This design was run with modified .lib files in place of the original ASAP7 PDK's. Gate delays, capacitances and power were changed (see the excerpt below), so these are not the results of the original ASAP7. The PDK's .lef, .gds and wire RC files are unchanged.

===== src/rtl/alu_writeback_stage.sv =====
// alu_writeback_stage
//   Pipeline stage after the ALU. Results go into a 2-entry FIFO with a valid/ready
//   handshake on both sides. The head entry drives the register-file write port and the
//   branch-condition output. The stage also holds the committed NZCV flag register.
//
//   Optional feature: when ALU_WB_FWD_EN is defined, the module adds fwd_valid, fwd_addr
//   and fwd_data. These expose the youngest buffered entry that really writes a register,
//   so the upstream logic can bypass operands.
//
//   Ports
//     clock, reset_n          rising-edge clock, async active-low reset
//     in_valid / in_ready     producer handshake (in_ready = not full)
//     in_F, in_stat, in_rd    ALU result, status {V,C,N,Z}, destination register
//     in_wen, in_setf         register write enable, flag update at commit
//     in_cond_en, in_cond     conditional-branch marker and 4-bit condition code
//     wb_valid / wb_ready     consumer handshake (wb_valid = not empty)
//     wb_data, wb_addr        head result and destination
//     wb_wen                  head write enable, forced 0 for the zero register
//     wb_taken                head condition evaluated against committed flags
//     flags                   committed flag register {V,C,N,Z}
//     fwd_valid/addr/data     youngest forwardable entry (ALU_WB_FWD_EN only)
module alu_writeback_stage #(
  parameter int unsigned DATA_W = 64,
  parameter int unsigned ADDR_W = 5,
  parameter int unsigned DEPTH  = 2
) (
  input  logic              clock,
  input  logic              reset_n,
  input  logic              in_valid,
  output logic              in_ready,
  input  logic [DATA_W-1:0] in_F,
  input  logic [3:0]        in_stat,
  input  logic [ADDR_W-1:0] in_rd,
  input  logic              in_wen,
  input  logic              in_setf,
  input  logic              in_cond_en,
  input  logic [3:0]        in_cond,
  output logic              wb_valid,
  input  logic              wb_ready,
  output logic [DATA_W-1:0] wb_data,
  output logic [ADDR_W-1:0] wb_addr,
  output logic              wb_wen,
  output logic              wb_taken,
`ifdef ALU_WB_FWD_EN
  output logic              fwd_valid,
  output logic [ADDR_W-1:0] fwd_addr,
  output logic [DATA_W-1:0] fwd_data,
`endif
  output logic [3:0]        flags
);

  // The highest register number is the hard-wired zero register.
  localparam logic [ADDR_W-1:0] ZeroReg = '1;

  logic [DATA_W-1:0] data_q    [2];
  logic [3:0]        stat_q    [2];
  logic [ADDR_W-1:0] rd_q      [2];
  logic              wen_q     [2];
  logic              setf_q    [2];
  logic              cond_en_q [2];
  logic [3:0]        cond_q    [2];

  logic [1:0] count_q, count_d;
  logic       wr_ptr_q, rd_ptr_q;
  logic [3:0] flags_q, flags_d;
  logic       push, pop;

  function automatic logic cond_eval(input logic [3:0] c, input logic [3:0] f);
    logic v, cf, n, z;
    v  = f[3];
    cf = f[2];
    n  = f[1];
    z  = f[0];
    case (c)
      4'd0:    cond_eval = z;
      4'd1:    cond_eval = !z;
      4'd2:    cond_eval = cf;
      4'd3:    cond_eval = !cf;
      4'd4:    cond_eval = n;
      4'd5:    cond_eval = !n;
      4'd6:    cond_eval = v;
      4'd7:    cond_eval = !v;
      4'd8:    cond_eval = cf && !z;
      4'd9:    cond_eval = !cf || z;
      4'd10:   cond_eval = (n == v);
      4'd11:   cond_eval = (n != v);
      4'd12:   cond_eval = !z && (n == v);
      4'd13:   cond_eval = z || (n != v);
      default: cond_eval = 1'b1;  // AL, and NV behaves as AL
    endcase
  endfunction

  assign in_ready = (count_q != 2'(DEPTH));
  assign wb_valid = (count_q != 2'd0);
  assign push     = in_valid && in_ready;
  assign pop      = wb_valid && wb_ready;

  always_comb begin
    count_d = count_q;
    case ({push, pop})
      2'b10:   count_d = count_q + 2'd1;
      2'b01:   count_d = count_q - 2'd1;
      default: count_d = count_q;
    endcase
  end

  always_comb begin
    flags_d = flags_q;
    if (pop && setf_q[rd_ptr_q]) flags_d = stat_q[rd_ptr_q];
  end

  always_ff @(posedge clock or negedge reset_n) begin
    if (!reset_n) begin
      count_q  <= 2'd0;
      wr_ptr_q <= 1'b0;
      rd_ptr_q <= 1'b0;
      flags_q  <= 4'b0000;
      for (int i = 0; i < 2; i++) begin
        data_q[i]    <= '0;
        stat_q[i]    <= '0;
        rd_q[i]      <= '0;
        wen_q[i]     <= 1'b0;
        setf_q[i]    <= 1'b0;
        cond_en_q[i] <= 1'b0;
        cond_q[i]    <= '0;
      end
    end else begin
      count_q <= count_d;
      flags_q <= flags_d;
      if (push) begin
        data_q[wr_ptr_q]    <= in_F;
        stat_q[wr_ptr_q]    <= in_stat;
        rd_q[wr_ptr_q]      <= in_rd;
        wen_q[wr_ptr_q]     <= in_wen;
        setf_q[wr_ptr_q]    <= in_setf;
        cond_en_q[wr_ptr_q] <= in_cond_en;
        cond_q[wr_ptr_q]    <= in_cond;
        wr_ptr_q            <= ~wr_ptr_q;
      end
      if (pop) rd_ptr_q <= ~rd_ptr_q;
    end
  end

  // Storage is visible even when empty. The qualifiers keep that stale data harmless.
  assign wb_data  = data_q[rd_ptr_q];
  assign wb_addr  = rd_q[rd_ptr_q];
  assign wb_wen   = wb_valid && wen_q[rd_ptr_q] && (rd_q[rd_ptr_q] != ZeroReg);
  assign wb_taken = wb_valid && cond_en_q[rd_ptr_q] && cond_eval(cond_q[rd_ptr_q], flags_q);
  assign flags    = flags_q;

`ifdef ALU_WB_FWD_EN
  // The youngest entry sits just behind the write pointer. The head is a distinct,
  // older entry only when the FIFO holds two entries.
  logic tail_idx, tail_ok, head_ok;

  assign tail_idx = ~wr_ptr_q;
  assign tail_ok  = (count_q != 2'd0) && wen_q[tail_idx] && (rd_q[tail_idx] != ZeroReg);
  assign head_ok  = (count_q == 2'd2) && wen_q[rd_ptr_q] && (rd_q[rd_ptr_q] != ZeroReg);

  always_comb begin
    fwd_valid = 1'b0;
    fwd_addr  = '0;
    fwd_data  = '0;
    if (tail_ok) begin
      fwd_valid = 1'b1;
      fwd_addr  = rd_q[tail_idx];
      fwd_data  = data_q[tail_idx];
    end else if (head_ok) begin
      fwd_valid = 1'b1;
      fwd_addr  = rd_q[rd_ptr_q];
      fwd_data  = data_q[rd_ptr_q];
    end
  end
`endif

endmodule

===== config.mk =====
export PLATFORM = asap7
export DESIGN_NAME = alu_writeback_stage
export DESIGN_NICKNAME = d
export VERILOG_FILES = /design/src/rtl/alu_writeback_stage.sv
export SDC_FILE = /design/constraint.sdc
export NUM_CORES = 1
export LEC_CHECK = 0
export CAP_MARGIN = 25
export CORE_MARGIN = 2
export CORE_UTILIZATION = 53
export CORNER = WC
export CTS_BUF_LIST = BUFx16f_ASAP7_75t_R
export CTS_CLUSTER_SIZE = 25
export DETAILED_ROUTE_END_ITERATION = 12
export DONT_BUFFER_PORTS = 1
export PLACE_DENSITY = 0.8
export SLEW_MARGIN = 5
export SYNTH_ARGS = -nofsm -noshare
export SYNTH_HDL_FRONTEND = slang
export SYNTH_SLANG_ARGS = --single-unit
export WC_NLDM_LIB_FILES = /design/modified/asap7sc7p5t_AO_RVT_SS_nldm_211120.lib /design/modified/asap7sc7p5t_INVBUF_RVT_SS_nldm_220122.lib /design/modified/asap7sc7p5t_OA_RVT_SS_nldm_211120.lib /design/modified/asap7sc7p5t_SIMPLE_RVT_SS_nldm_211120.lib /design/modified/asap7sc7p5t_SEQ_RVT_SS_nldm_220123.lib

===== constraint.sdc =====
# times in ps, capacitances in fF
create_clock -name clock -period 520 [get_ports clock]
set_clock_uncertainty 15 [all_clocks]
set_input_delay 0 -clock clock [delete_from_list [all_inputs] [get_ports clock]]
set_output_delay 0 -clock clock [all_outputs]
set_load 3 [all_outputs]

===== asap7_excerpts/config.mk =====
# Some lines of asap7/config.mk
# A value set with ?= is a default, which the design's own settings replace.
export DONT_USE_CELLS          = *x1p*_ASAP7* *xp*_ASAP7*
export DONT_USE_CELLS          += SDF* ICG*
export IO_PLACER_H             ?= M4
export IO_PLACER_V             ?= M5
export MIN_ROUTING_LAYER       ?= M2
export MIN_CLK_ROUTING_LAYER   ?= M4
export MAX_ROUTING_LAYER       ?= M7

===== asap7_excerpts/tech.lef =====
# Some lines of asap7/lef/asap7_tech_1x_201209.lef
LAYER M2
  TYPE ROUTING ;
  DIRECTION HORIZONTAL ;
  WIDTH 0.018 ;
  PITCH 0.045 0.036 ;
END M2
LAYER M3
  TYPE ROUTING ;
  DIRECTION VERTICAL ;
  PITCH 0.036 ;
  WIDTH 0.018 ;
END M3
LAYER M4
  TYPE ROUTING ;
  DIRECTION HORIZONTAL ;
  PITCH 0.048 ;
  WIDTH 0.024 ;
END M4
LAYER M5
  TYPE ROUTING ;
  DIRECTION VERTICAL ;
  PITCH 0.048 ;
  WIDTH 0.024 ;
END M5
LAYER M6
  TYPE ROUTING ;
  DIRECTION HORIZONTAL ;
  PITCH 0.064 ;
  WIDTH 0.032 ;
END M6
LAYER M7
  TYPE ROUTING ;
  DIRECTION VERTICAL ;
  PITCH 0.064 ;
  WIDTH 0.032 ;
  TYPE ROUTING ;
  DIRECTION VERTICAL ;
END M7
# Some lines of asap7/lef/asap7sc7p5t_28_R_1x_220121a.lef
SITE asap7sc7p5t
  CLASS CORE ;
  SIZE 0.054 BY 0.270 ;
END asap7sc7p5t

===== asap7_excerpts/setRC.tcl =====
# Some lines of asap7/setRC.tcl
# Resistance in kohm and capacitance in fF, per um of wire. Final timing uses extracted values instead.
set_layer_rc -layer M2 -resistance 4.62311E-02 -capacitance 1.84542E-01
set_layer_rc -layer M3 -resistance 3.63251E-02 -capacitance 1.53955E-01
set_layer_rc -layer M4 -resistance 2.03083E-02 -capacitance 1.89434E-01
set_layer_rc -layer M5 -resistance 1.93005E-02 -capacitance 1.71593E-01
set_layer_rc -layer M6 -resistance 1.18619E-02 -capacitance 1.76146E-01
set_layer_rc -layer M7 -resistance 1.25311E-02 -capacitance 1.47030E-01
set_wire_rc -signal -resistance 3.23151E-02 -capacitance 1.73323E-01
set_wire_rc -clock -resistance 5.13971E-02 -capacitance 1.44549E-01

===== asap7_excerpts/modified/cells.lib =====
/* Modified .lib (not the original ASAP7 values) */
/* Excerpt of the modified library that the flow read. It holds, for a selection of cell families,
   the type with the most total area after synthesis of the first run. It also covers part of the
   worst setup path after layout of the first run. Delay tables are given for some arcs of that
   path, cut to the rows and columns near its slews and loads. Of an arc's conditions, only those
   that set its delay on the path are kept. The other tables are samples, cut to their first index
   points. Units and nominal conditions, the same in each file, are given once. Everything else is
   left out. */
/* /design/modified/asap7sc7p5t_AO_RVT_SS_nldm_211120.lib (modified) */
library (asap7sc7p5t_AO_RVT_SS_nldm_211120) {
  delay_model : table_lookup;
  capacitive_load_unit (1,ff);
  leakage_power_unit : "1pW";
  time_unit : "1ps";
  voltage_unit : "1V";
  input_threshold_pct_fall : 50;
  input_threshold_pct_rise : 50;
  nom_voltage : 0.63;
  output_threshold_pct_fall : 50;
  output_threshold_pct_rise : 50;
  slew_lower_threshold_pct_fall : 10;
  slew_lower_threshold_pct_rise : 10;
  slew_upper_threshold_pct_fall : 90;
  slew_upper_threshold_pct_rise : 90;
  lu_table_template (delay_template_7x7_x1) {
    variable_1 : input_net_transition;
    variable_2 : total_output_net_capacitance;
  }
  power_lut_template (power_template_7x7_x1) {
    variable_1 : input_transition_time;
    variable_2 : total_output_net_capacitance;
  }
  cell (AO21x1_ASAP7_75t_R) {
    area : 0.08748;
    leakage_power () {
      value : 877.564;
    }
    pin (Y) {
      direction : output;
      function : "(A1 * A2) + (B)";
      internal_power () {
        related_pin : "B";
        when : "(!A1 * !A2)";
        rise_power (power_template_7x7_x1) {
          index_1 ("5, 10, 20");
          index_2 ("0.72, 1.44");
          values ( \
            "0.0809161, 0.0835705", \
            "0.0785722, 0.0813293", \
            "0.0742627, 0.0767022" \
          );
        }
      }
    }
    pin (A1) {
      direction : input;
      capacitance : 0.493926;
      rise_capacitance : 0.493926;
      fall_capacitance : 0.486778;
    }
    pin (A2) {
      direction : input;
      capacitance : 0.507122;
      rise_capacitance : 0.506893;
      fall_capacitance : 0.507122;
    }
    pin (B) {
      direction : input;
      capacitance : 0.507975;
      rise_capacitance : 0.504327;
      fall_capacitance : 0.507975;
    }
  }
  cell (AO32x1_ASAP7_75t_R) {
    area : 0.11664;
    pin (Y) {
      direction : output;
      function : "(A1 * A2 * A3) + (B1 * B2)";
      timing () {
        related_pin : "B2";
        timing_sense : positive_unate;
        timing_type : combinational;
        when : "(A1 * A2 * !A3 * B1)";
        cell_fall (delay_template_7x7_x1) {
          index_1 ("10, 20, 40");
          index_2 ("2.88, 5.76");
          values ( \
            "64.2973, 81.0121", \
            "67.2691, 84.0214", \
            "74.4506, 91.3007" \
          );
        }
      }
    }
    pin (A1) {
      direction : input;
      capacitance : 0.448299;
      rise_capacitance : 0.445542;
      fall_capacitance : 0.448299;
    }
    pin (A2) {
      direction : input;
      capacitance : 0.36754;
      rise_capacitance : 0.36754;
      fall_capacitance : 0.364965;
    }
    pin (A3) {
      direction : input;
      capacitance : 0.413908;
      rise_capacitance : 0.413908;
      fall_capacitance : 0.410241;
    }
    pin (B1) {
      direction : input;
      capacitance : 0.398776;
      rise_capacitance : 0.398776;
      fall_capacitance : 0.398551;
    }
    pin (B2) {
      direction : input;
      capacitance : 0.35817;
      rise_capacitance : 0.35817;
      fall_capacitance : 0.354148;
    }
  }
}
/* /design/modified/asap7sc7p5t_INVBUF_RVT_SS_nldm_220122.lib (modified) */
library (asap7sc7p5t_INVBUF_RVT_SS_nldm_211120) {
  lu_table_template (delay_template_7x7_x1) {
    variable_1 : input_net_transition;
    variable_2 : total_output_net_capacitance;
  }
  cell (BUFx2_ASAP7_75t_R) {
    area : 0.0729;
    leakage_power () {
      value : 1225.84;
    }
    pin (Y) {
      direction : output;
      function : "A";
    }
    pin (A) {
      direction : input;
      capacitance : 0.57741;
      rise_capacitance : 0.57741;
      fall_capacitance : 0.577267;
    }
  }
  cell (BUFx6f_ASAP7_75t_R) {
    area : 0.1458;
    pin (Y) {
      direction : output;
      function : "A";
      timing () {
        related_pin : "A";
        timing_sense : positive_unate;
        timing_type : combinational;
        cell_fall (delay_template_7x7_x1) {
          index_1 ("20, 40, 80, 160");
          index_2 ("11.52, 23.04, 46.08");
          values ( \
            "62.4329, 78.9249, 110.354", \
            "73.7751, 90.2083, 121.63", \
            "91.4684, 108.281, 139.721", \
            "114.838, 132.326, 164.114" \
          );
        }
      }
    }
    pin (A) {
      direction : input;
      capacitance : 1.27593;
      rise_capacitance : 1.27593;
      fall_capacitance : 1.27454;
    }
  }
  cell (INVx1_ASAP7_75t_R) {
    area : 0.04374;
    leakage_power () {
      value : 353.579;
    }
    pin (Y) {
      direction : output;
      function : "!A";
      timing () {
        related_pin : "A";
        timing_sense : negative_unate;
        timing_type : combinational;
        cell_rise (delay_template_7x7_x1) {
          index_1 ("5, 10");
          index_2 ("0.72, 1.44");
          values ( \
            "15.0034, 22.0812", \
            "17.6753, 24.8019" \
          );
        }
      }
    }
    pin (A) {
      direction : input;
      capacitance : 0.781334;
      rise_capacitance : 0.781334;
      fall_capacitance : 0.780451;
    }
  }
}
/* /design/modified/asap7sc7p5t_OA_RVT_SS_nldm_211120.lib (modified) */
library (asap7sc7p5t_OA_RVT_SS_nldm_211120) {
  lu_table_template (delay_template_7x7_x1) {
    variable_1 : input_net_transition;
    variable_2 : total_output_net_capacitance;
  }
  cell (OA21x2_ASAP7_75t_R) {
    area : 0.10206;
    leakage_power () {
      value : 1172.97;
    }
    pin (Y) {
      direction : output;
      function : "(A1 * B) + (A2 * B)";
      timing () {
        related_pin : "A1";
        timing_sense : positive_unate;
        timing_type : combinational;
        cell_rise (delay_template_7x7_x1) {
          index_1 ("5, 10, 20");
          index_2 ("1.44, 2.88");
          values ( \
            "40.7664, 48.5993", \
            "42.8333, 50.6771", \
            "47.4939, 55.3003" \
          );
        }
      }
    }
    pin (A1) {
      direction : input;
      capacitance : 0.687427;
      rise_capacitance : 0.681164;
      fall_capacitance : 0.687427;
    }
    pin (A2) {
      direction : input;
      capacitance : 0.727518;
      rise_capacitance : 0.727518;
      fall_capacitance : 0.726474;
    }
    pin (B) {
      direction : input;
      capacitance : 0.712355;
      rise_capacitance : 0.712355;
      fall_capacitance : 0.704233;
    }
  }
}
/* /design/modified/asap7sc7p5t_SIMPLE_RVT_SS_nldm_211120.lib (modified) */
library (asap7sc7p5t_SIMPLE_RVT_SS_nldm_211120) {
  lu_table_template (delay_template_7x7_x1) {
    variable_1 : input_net_transition;
    variable_2 : total_output_net_capacitance;
  }
  power_lut_template (power_template_7x7_x1) {
    variable_1 : input_transition_time;
    variable_2 : total_output_net_capacitance;
  }
  cell (AND2x2_ASAP7_75t_R) {
    area : 0.08748;
    leakage_power () {
      value : 1264.74;
    }
    pin (Y) {
      direction : output;
      function : "(A * B)";
      timing () {
        related_pin : "B";
        timing_sense : positive_unate;
        timing_type : combinational;
        cell_fall (delay_template_7x7_x1) {
          index_1 ("40, 80");
          index_2 ("1.44, 2.88");
          values ( \
            "42.5462, 47.3455", \
            "54.1332, 59.3733" \
          );
        }
      }
    }
    pin (A) {
      direction : input;
      capacitance : 0.622019;
      rise_capacitance : 0.622019;
      fall_capacitance : 0.607644;
    }
    pin (B) {
      direction : input;
      capacitance : 0.681639;
      rise_capacitance : 0.680944;
      fall_capacitance : 0.681639;
    }
  }
  cell (NAND2x1_ASAP7_75t_R) {
    area : 0.08748;
    leakage_power () {
      value : 673.134;
    }
    pin (Y) {
      direction : output;
      function : "(!A) + (!B)";
      timing () {
        related_pin : "A";
        timing_sense : negative_unate;
        timing_type : combinational;
        cell_rise (delay_template_7x7_x1) {
          index_1 ("5, 10");
          index_2 ("0.72, 1.44, 2.88");
          values ( \
            "14.0395, 18.4912, 27.2071", \
            "15.5816, 20.0715, 28.8236" \
          );
        }
      }
    }
    pin (A) {
      direction : input;
      capacitance : 1.11913;
      rise_capacitance : 1.11913;
      fall_capacitance : 1.07983;
    }
    pin (B) {
      direction : input;
      capacitance : 1.11858;
      rise_capacitance : 1.11847;
      fall_capacitance : 1.11858;
    }
  }
  cell (NOR2x1_ASAP7_75t_R) {
    area : 0.08748;
    leakage_power () {
      value : 716.841;
    }
    pin (Y) {
      direction : output;
      function : "(!A * !B)";
      timing () {
        related_pin : "A";
        timing_sense : negative_unate;
        timing_type : combinational;
        cell_rise (delay_template_7x7_x1) {
          index_1 ("5, 10, 20");
          index_2 ("0.72, 1.44");
          values ( \
            "20.917, 27.8922", \
            "23.3652, 30.3921", \
            "27.6033, 34.6827" \
          );
        }
      }
      internal_power () {
        related_pin : "B";
        rise_power (power_template_7x7_x1) {
          index_1 ("5, 10");
          index_2 ("0.72, 1.44");
          values ( \
            "0.118182, 0.119902", \
            "0.115013, 0.117076" \
          );
        }
      }
    }
    pin (A) {
      direction : input;
      capacitance : 0.996617;
      rise_capacitance : 0.967878;
      fall_capacitance : 0.996617;
    }
    pin (B) {
      direction : input;
      capacitance : 1.01299;
      rise_capacitance : 1.01299;
      fall_capacitance : 1.01117;
    }
  }
  cell (OR3x1_ASAP7_75t_R) {
    area : 0.08748;
    leakage_power () {
      value : 817.183;
    }
    pin (Y) {
      direction : output;
      function : "(A) + (B) + (C)";
      timing () {
        related_pin : "C";
        timing_sense : positive_unate;
        timing_type : combinational;
        cell_fall (delay_template_7x7_x1) {
          index_1 ("20, 40");
          index_2 ("0.72, 1.44");
          values ( \
            "71.7492, 80.3067", \
            "77.4403, 85.9876" \
          );
        }
      }
    }
    pin (A) {
      direction : input;
      capacitance : 0.790818;
      rise_capacitance : 0.790818;
      fall_capacitance : 0.789752;
    }
    pin (B) {
      direction : input;
      capacitance : 0.7357;
      rise_capacitance : 0.726205;
      fall_capacitance : 0.7357;
    }
    pin (C) {
      direction : input;
      capacitance : 0.736451;
      rise_capacitance : 0.723586;
      fall_capacitance : 0.736451;
    }
  }
  cell (TIEHIx1_ASAP7_75t_R) {
    area : 0.04374;
    leakage_power () {
      value : 0.82382;
    }
    pin (H) {
      direction : output;
      function : "1";
    }
  }
  cell (XNOR2x1_ASAP7_75t_R) {
    area : 0.17496;
    leakage_power () {
      value : 1828;
    }
    pin (Y) {
      direction : output;
      function : "(A * B) + (!A * !B)";
      timing () {
        related_pin : "A";
        timing_sense : positive_unate;
        timing_type : combinational;
        when : "B";
        cell_fall (delay_template_7x7_x1) {
          index_1 ("40, 80, 160");
          index_2 ("0.72, 1.44");
          values ( \
            "48.2976, 52.9274", \
            "59.9273, 64.8558", \
            "75.162, 80.3741" \
          );
        }
      }
    }
    pin (A) {
      direction : input;
      capacitance : 1.85282;
      rise_capacitance : 1.83693;
      fall_capacitance : 1.85282;
    }
    pin (B) {
      direction : input;
      capacitance : 1.86455;
      rise_capacitance : 1.85689;
      fall_capacitance : 1.86455;
    }
  }
}
/* /design/modified/asap7sc7p5t_SEQ_RVT_SS_nldm_220123.lib (modified) */
library (asap7sc7p5t_SEQ_RVT_SS_nldm_220123) {
  lu_table_template (delay_template_7x7) {
    variable_1 : input_net_transition;
    variable_2 : total_output_net_capacitance;
  }
  power_lut_template (passive_power_template_7x1) {
    variable_1 : input_transition_time;
  }
  cell (DFFASRHQNx1_ASAP7_75t_R) {
    area : 0.37908;
    leakage_power () {
      value : 2322.55;
    }
    pin (QN) {
      direction : output;
      function : "IQN";
      timing () {
        related_pin : "CLK";
        timing_sense : non_unate;
        timing_type : rising_edge;
        cell_fall (delay_template_7x7) {
          index_1 ("10, 20, 40");
          index_2 ("1.44, 2.88, 5.76");
          values ( \
            "86.0585, 99.405, 118.709", \
            "89.5159, 102.867, 122.179", \
            "96.006, 109.366, 128.665" \
          );
        }
      }
    }
    pin (CLK) {
      direction : input;
      capacitance : 0.464361;
      rise_capacitance : 0.464361;
      fall_capacitance : 0.463734;
      internal_power () {
        when : "(!D * !RESETN * !SETN * !QN)";
        rise_power (passive_power_template_7x1) {
          index_1 ("5, 10");
          values ( \
            "0.144342, 0.143273" \
          );
        }
      }
    }
    pin (D) {
      direction : input;
      capacitance : 0.564758;
      rise_capacitance : 0.564758;
      fall_capacitance : 0.558212;
    }
    pin (RESETN) {
      direction : input;
      capacitance : 0.753307;
      rise_capacitance : 0.753307;
      fall_capacitance : 0.750141;
    }
    pin (SETN) {
      direction : input;
      capacitance : 1.09826;
      rise_capacitance : 1.09826;
      fall_capacitance : 1.09771;
    }
    ff (IQN,IQNN) {
      clear : "!SETN";
      clocked_on : "CLK";
      next_state : "!D";
      preset : "!RESETN";
    }
  }
}

Results with the modified .lib:
; ---- The excerpt's cells in the synthesized netlist of the first run
[synth_cells_by_type]
columns = lib_cell, count, area_um2
row1 = DFFASRHQNx1, 168, 63.685
row2 = AO21x1, 172, 15.047
row3 = NOR2x1, 162, 14.172
row4 = AND2x2, 78, 6.823
row5 = BUFx2, 32, 2.333
row6 = NAND2x1, 12, 1.050
row7 = BUFx6f, 4, 0.583
row8 = INVx1, 12, 0.525
row9 = OA21x2, 5, 0.510
row10 = XNOR2x1, 2, 0.350
row11 = AO32x1, 2, 0.233
row12 = OR3x1, 2, 0.175
row13 = TIEHIx1, 1, 0.044
row14 = other types (15), 118, 14.011
row15 = total, 770, 119.541

; ---- Cell delays on the worst setup path of the routed design of the first run
; With extracted wires. A load is pins plus wire; the timer also models wire resistance, so a delay can differ from the table's value at that load.
[layout_path_start]
path_kind = register -> output
launch_clk_at_ps = 153.4
[layout_arcs]
columns = lib_cell, arc, edges, wire_delay_in_ps, in_slew_ps, load_cap_fF, cell_delay_ps
row1 = DFFASRHQNx1, CLK -> QN, rise -> fall, 0.0, 33.8, 1.91, 98.3
row2 = BUFx6f, A -> Y, fall -> fall, 0.1, 47.5, 14.92, 81.6
row3 = AND2x2, B -> Y, fall -> fall, 0.6, 55.9, 0.57, 44.1
row4 = AO21x2, B -> Y, fall -> fall, 0.0, 12.8, 4.95, 56.9
row5 = XNOR2x1, A -> Y, fall -> fall, 0.5, 40.2, 0.83, 49.0
row6 = OR3x1, C -> Y, fall -> fall, 0.1, 26.3, 1.09, 77.9
row7 = AND4x1, A -> Y, fall -> fall, 0.1, 36.0, 0.51, 30.8
row8 = AO32x1, B2 -> Y, fall -> fall, 0.0, 11.6, 3.43, 67.6
[layout_capture]
arrival_ps = 661.9
required_time_ps = 505.0
slack_ps = -156.9

Results with the modified .lib:
==> flow_metrics.env, run 1 <==
export IMPL_synthFlopType="DFFASRHQNx1"
export IMPL_violations="negative hold slack, negative setup slack"
export IMPL_leakagePower_nw=1050
export IMPL_start_util=0.538
export IMPL_yosysTopAreaCell="DFFASRHQNx1"
export IMPL_grt_pass1_wl_um=4290
export IMPL_min_period_over_period=1.30
export IMPL_power_w=0.00165
export IMPL_die_height_um=19.0
export IMPL_pre_cts_ws_ps=-14.7
export IMPL_die_area_um2=362
export IMPL_yosysUniqueCellTypes=28
export IMPL_final_layout_size_suffix_gt1_frac=0.401
export IMPL_cp_arrival_ps=662
export IMPL_netSwitchingPower_w=0.000797
export IMPL_vias_per_cell=6.86
export IMPL_final_max_slew_viol_count=0
export IMPL_synth_area_um2=120
export IMPL_clk_latency_ps=152
export IMPL_yosysMostFrequentCell="AO21x1"
export IMPL_timing_slew_headroom=0.0754
export IMPL_grtUsageTotal=0.0902
export IMPL_power_density_nw_per_um2=9690
export IMPL_wire_per_inst_um=2.37
export IMPL_syn_to_final_growth_pct=42.3
export IMPL_intPower_w=0.000850
export IMPL_design_area_um2=170
export IMPL_antenna_left=0
export IMPL_fp_row_count=55
export IMPL_hold_viol=168
export IMPL_cts_htree_levels=4
export IMPL_clk_pin_slew_worst_paths_ps=37
export IMPL_worstSetupPathType="reg2out"
export IMPL_p_sw_frac=0.484
export IMPL_final_nets=1377
export IMPL_tightest_slew_ps=296
export IMPL_core_um2=222
export IMPL_netlist_top_cells_area="DFFASRHQNx1 (53%), AO21x1 (13%), NOR2x1 (12%)"
export IMPL_grt_pass1_vias=8094
export IMPL_route_m3_wl_um=1750
export IMPL_yosysWarnings=1
export IMPL_rsz0062_at_grt="yes"
export IMPL_die_w_um=19.0
export IMPL_num_vias=9701
export IMPL_place_congestion=0.558
export IMPL_drt_drc_violations_left=0
export IMPL_wl_m2_um=1010
export IMPL_clock_path_buffers=2
export IMPL_numClockSinks=168
export IMPL_fin_tns_setup_ps=-6296
export IMPL_ys_ff_latch=168
export IMPL_place_port_buffers=0
export IMPL_crit_path_top_delay_cell="DFFASRHQNx1"
export IMPL_critical_path_endpoint_type="output port"
export IMPL_grt_overflow_total=0
export IMPL_ys_seq_area_frac=0.533
export IMPL_ios=161
export IMPL_netlist_instances=770
export IMPL_worst_slack_ps=-157
export IMPL_dpl_cell_area_um2=127
export IMPL_critPathRequiredTime_ps=505
export IMPL_peakVddDrop_mv=4.07
export IMPL_finalSetupViolations=75
export IMPL_drt_wl_total_um=3360
export IMPL_whs_ps=-203
export IMPL_drt_pass1_iterations=4
export IMPL_min_period_ps=677
export IMPL_wl_m4_um=487
export IMPL_hold_path_class="in2async"
export IMPL_max_cap_violations=0
export IMPL_status="complete, but fails checks"
export IMPL_clock_power_share=0.162
export IMPL_avgSynthCellArea_um2=0.155
export IMPL_grt_max_degree=169
export IMPL_numCtsBuffers=17
export IMPL_pwr_share_seq=0.289
export IMPL_slowest_delay_ps=98
export IMPL_worstPathCellList="BUFx6f, AND2x2, AO21x2, XNOR2x1, OR3x1, AND4x1, AO32x1"
export IMPL_drtIter0Drc=317
export IMPL_dp_hpwl_um=1640
export IMPL_fmax_ghz=1.48
export IMPL_synthTopCellsByCount="AO21x1 (172), DFFASRHQNx1 (168), NOR2x1 (162)"
export IMPL_cts_tree="built"
export IMPL_crit_fanout=7
export IMPL_synth_top_area_share=0.533
export IMPL_antennaDiodeCount=0
export IMPL_async_flop_share=1.00
export IMPL_start_kind="flip-flop"
export IMPL_combinationalPowerShare=0.550
export IMPL_root_buffer="BUFx16f"
## cell type report
cell class | count | area [um2]
multi-input cells | 528 | 49.7
well taps | 110 | 3.21
tie cells | 168 | 7.35
clock buffers | 17 | 5.45
fillers | 807 | 52.1
flip-flops and latches | 168 | 63.7
repair buffers | 396 | 38.5
inverters | 14 | 0.773
clock inverters | 14 | 1.41
## stage by stage
stage / cells / hold WS (ps) / util
floorplan: 937 / -41.6 / -
global placement: 1009 / -35.2 / 0.573
detailed placement: 1009 / -35.5 / 0.573
CTS: 1279 / -205 / 0.700
global route: 1415 / -207 / 0.766
finish: 1415 / -203 / 0.766
## kinds of logic after synthesis
| family | Yosys count | synth area share |
|---|---|---|
| flops | 168 | 0.533 |
| simple gates | 262 | 0.193 |
| xor+xnor | 4 | 0.00561 |
| compound gates | 262 | 0.214 |
| other cells | 1 | 0.000366 |
| buf+inv | 73 | 0.0540 |
## power groups by stage
stage               Sequential, W  Combinational [W]  Clock (W)
floorplan                0.000455           0.000666          0
global placement         0.000471           0.000723          0
detailed placement       0.000472           0.000732          0
CTS                      0.000469           0.000825   0.000266
global route             0.000482           0.000946   0.000275
finish                   0.000476           0.000907   0.000267
## critical path: cells and delay by family (launching register included)
family | cells | cell delay (ps)
compound gates | 2 | 125
simple gates | 3 | 153
xor+xnor | 1 | 49
flops | 1 | 98
buf+inv | 1 | 82
## cells in the final DEF (no fill, tap or decap), drive strengths merged, types with 5 or more instances in the layout
cell / netlist / layout
NOR2: 162 / 162
NAND2: 13 / 13
OA21: 5 / 5
AO21: 173 / 173
AOI21: 73 / 73
DFFASRHQN: 168 / 168
TIEHI: 1 / 168
BUF: 59 / 413
AND2: 78 / 78
INV: 14 / 27
## worst paths after layout
kind                       startpoint    endpoint  slack, ps  depth (start not counted)
setup / recovery             rd_ptr_q    wb_taken       -157                          7
hold / removal                reset_n  data_q[54]       -203                          0
setup reg to reg             rd_ptr_q    flags[0]        -76                          8
hold reg to reg             stat_q[7]   stat_q[7]        109                          2
max in group asynchronous     reset_n  data_q[68]        576                          0
min in group clock           in_valid   stat_q[1]        0.2                          3
## what timing repair did
item | CTS | global route
hold buffers | 215 | 114
setup buffers | 12 | 5
resized for setup | 68 | 39
gates cloned | 12 | 17
endpoints found under the hold margin | 336 | 336
pin swaps | 21 | 15
endpoints found under the setup margin | 108 | 223
## state kept, by name, indices dropped and copies added, names as in the netlist
| register | count |
|---|---|
| wen_q | 2 |
| cond_en_q | 2 |
| data_q | 128 |
| setf_q | 2 |
| flags | 4 |
| stat_q | 8 |
| wr_ptr_q | 1 |
| count_q | 2 |
| cond_q | 8 |
| rd_q | 10 |
| rd_ptr_q | 1 |
## routing by layer
metal	vias up	track usage	share of wire
M1	3406	-	-
M2	5231	0.194	0.30
M3	948	0.184	0.52
M4	116	0.0411	0.15
M5	0	0.0232	0.032
M6	0	0	0
M7	-	0	0
Power figures use the tool's default switching activity.
==> run 2: changes to the inputs <==
PLACE_DENSITY = 0.78   (was 0.8)
SETUP_SLACK_MARGIN = 20.0   (was default)
clock period = 817 ps   (was 520 ps; I/O delays follow)
Results with the modified .lib:
==> run 2 against run 1 <==
Utilization fell by 2.5 points. Highest routed layer unchanged. Final area fell by 3.3%. Critical path type unchanged. The run now ends clean. Combinational power fell by 38%. Register-to-register slack improved by 210 ps. Sequential share of layout area rose by 1.3 points. Sequential power fell by 37%. Count of clock-buffer cells in the layout did not move. Die area did not move. Wire length fell by 12%.
==> flow_metrics.env, run 2 (same netlist as run 1, synthesis figures left out) <==
export IMPL_status="complete, no violations"
export IMPL_place_congestion=0.552
export IMPL_die_area_um2=362
export IMPL_fp_row_count=55
export IMPL_final_layout_size_suffix_gt1_frac=0.413
export IMPL_grtUsageTotal=0.0861
export IMPL_largest_register="data_q"
export IMPL_hold_end="rd_ptr_q"
export IMPL_hold_viol=0
export IMPL_critPathRequiredTime_ps=802
export IMPL_grt_pass1_wl_um=4090
export IMPL_critical_path_endpoint_type="output port"
export IMPL_place_port_buffers=0
export IMPL_grt_pass1_vias=7740
export IMPL_die_height_um=19.0
export IMPL_root_buffer="BUFx16f"
export IMPL_clock_path_buffers=2
export IMPL_rrSetupSlack_ps=137
export IMPL_combinationalPowerShare=0.548
export IMPL_dpl_cell_area_um2=126
export IMPL_rsz0062_at_grt="no"
export IMPL_min_period_ps=717
export IMPL_worstSetupPathType="reg2out"
export IMPL_clock_power_share=0.160
export IMPL_design_area_um2=165
export IMPL_dp_hpwl_um=1530
export IMPL_wl_m2_um=925
export IMPL_start_util=0.538
export IMPL_layout_common_cells="BUFx2 (417), AO21x1 (172), DFFASRHQNx1 (168), TIEHIx1 (168), NOR2x1 (162)"
export IMPL_timing_rr_start="count_q[1]"
export IMPL_clk_pin_slew_worst_paths_ps=32
export IMPL_use_m3=0.169
export IMPL_largest_reg_flops=128
export IMPL_reg2reg_depth=7
export IMPL_cts_tree="built"
export IMPL_crit_path_top_delay_cell="DFFASRHQNx1"
export IMPL_route_m3_wl_um=1550
export IMPL_multi_input_area_um2=49.4
export IMPL_final_max_slew_viol_count=0
export IMPL_cts_htree_levels=4
export IMPL_netSwitchingPower_w=0.000498
export IMPL_p_sw_frac=0.485
export IMPL_die_w_um=19.0
export IMPL_holdPathStages=4
export IMPL_drt_pass1_iterations=4
export IMPL_antenna_left=0
export IMPL_reg2reg_to="data_q[15]"
export IMPL_peakVddDrop_mv=2.81
export IMPL_vias_per_cell=6.47
export IMPL_worstPathCellList="BUFx16f, AND2x2, AO21x2, XNOR2x1, OR3x1, AND4x1, AO32x1"
export IMPL_fin_tns_setup_ps=0
export IMPL_syn_to_final_growth_pct=37.6
export IMPL_slowest_delay_ps=123
export IMPL_pwr_share_seq=0.292
export IMPL_start_kind="flip-flop"
export IMPL_antennaDiodeCount=0
export IMPL_final_common_cell="BUFx2"
export IMPL_tightest_slew_ps=288
export IMPL_drtIter0Drc=197
export IMPL_power_density_nw_per_um2=6240
export IMPL_intPower_w=0.000528
export IMPL_finalSetupViolations=0
export IMPL_num_vias=9383
export IMPL_max_cap_violations=0
export IMPL_numCtsBuffers=17
export IMPL_drt_wl_total_um=2960
export IMPL_leakagePower_nw=929
export IMPL_numClockSinks=168
export IMPL_gr_usage_m4=0.0418
export IMPL_ios=161
export IMPL_grt_busiest_layer="M2"
export IMPL_final_nets=1413
export IMPL_wl_m4_um=375
export IMPL_largestRegisters="data_q (128), rd_q (10)"
export IMPL_path_delay_family="simple AND/OR/NAND/NOR gates"
export IMPL_hold_path_class="in2reg"
export IMPL_wire_per_inst_um=2.04
export IMPL_grt_overflow_total=0
export IMPL_fmax_ghz=1.40
export IMPL_min_period_over_period=0.877
export IMPL_core_um2=222
export IMPL_layout_area_seq_um2=63.7
export IMPL_cp_arrival_ps=702
export IMPL_clk_latency_ps=153
export IMPL_grt_max_degree=169
export IMPL_min_from="wb_ready"
export IMPL_timing_slew_headroom=0.0998
export IMPL_drt_drc_violations_left=0
export IMPL_grtUsagem2=0.181
export IMPL_nFillCells=926
export IMPL_crit_fanout=22
export IMPL_worst_path_buf_inv=1
==> run 2: cell types whose count changed in the layout (fill, tap and decap cells not counted), moves of 3 or more <==
cell / delta
BUFx2: +78
BUFx3: -6
INVx3: +3
BUFx5: +3
BUFx6f: -4
BUFx16f: -11
BUFx12f: -24
==> run 2: how the worst max path moves through the flow <==
stage / from / end / cells after the start / slack, ps
floorplan: count_q[1] / cond_en_q[1] / 7 / 293
global placement: rd_ptr_q / wb_taken / 7 / 175
detailed placement: rd_ptr_q / wb_taken / 7 / 172
CTS: rd_ptr_q / wb_taken / 7 / 32
global route: rd_ptr_q / wb_taken / 7 / 83
finish: rd_ptr_q / wb_taken / 7 / 100
==> run 2: area by class of cell <==
type	instances	area share
Clock buffer	17	0.0331
Tap cell	110	0.0195
Sequential cell	168	0.387
Tie cell	168	0.0447
Inverter	14	0.00470
Clock inverter	14	0.00647
Timing Repair inverter	1	0.000532
Timing Repair Buffer	431	0.204
Multi-Input combinational cell	528	0.300
==> run 2: power by group through the flow <==
stage | sequential [W] | clock (W) | combinational, W
global route | 0.000305 | 0.000172 | 0.000592
floorplan | 0.000290 | 0 | 0.000424
CTS | 0.000298 | 0.000165 | 0.000505
global placement | 0.000299 | 0 | 0.000455
finish | 0.000299 | 0.000165 | 0.000563
detailed placement | 0.000300 | 0 | 0.000457
==> run 2: per-layer routing <==
metal,vias to the layer above,part of all wire
M5,0,0.036
M3,762,0.52
M4,113,0.13
M6,0,0
M7,-,0
M2,5030,0.31
M1,3478,-
==> run 2: metrics by stage <==
| stage | total power (W) | hold slack, ps | instances | setup slack, ps | utilization |
|---|---|---|---|---|---|
| after detailed placement | 0.000758 | -35.9 | 996 | 172 | 0.566 |
| final | 0.00103 | 6.84 | 1451 | 100 | 0.741 |
| after global routing | 0.00107 | 8.40 | 1451 | 83.1 | 0.741 |
| after CTS | 0.000968 | -168 | 1233 | 32.0 | 0.664 |
| after floorplan | 0.000714 | -41.6 | 937 | 293 | - |
| after global placement | 0.000753 | -35.6 | 996 | 175 | 0.566 |
==> run 2: worst min-delay path, cell delays in order <==
cell     delay, ps
BUFx2           39
BUFx2           62
AND2x2          44
XNOR2x2         51
==> run 2: repair_timing <==
action / 4_1_cts / 5_1_grt
setup buffers: 0 / 3
hold buffers: 206 / 211
endpoints found under the setup margin: 1 / 1
gates cloned: 0 / 2
endpoints found under the hold margin: 336 / 149
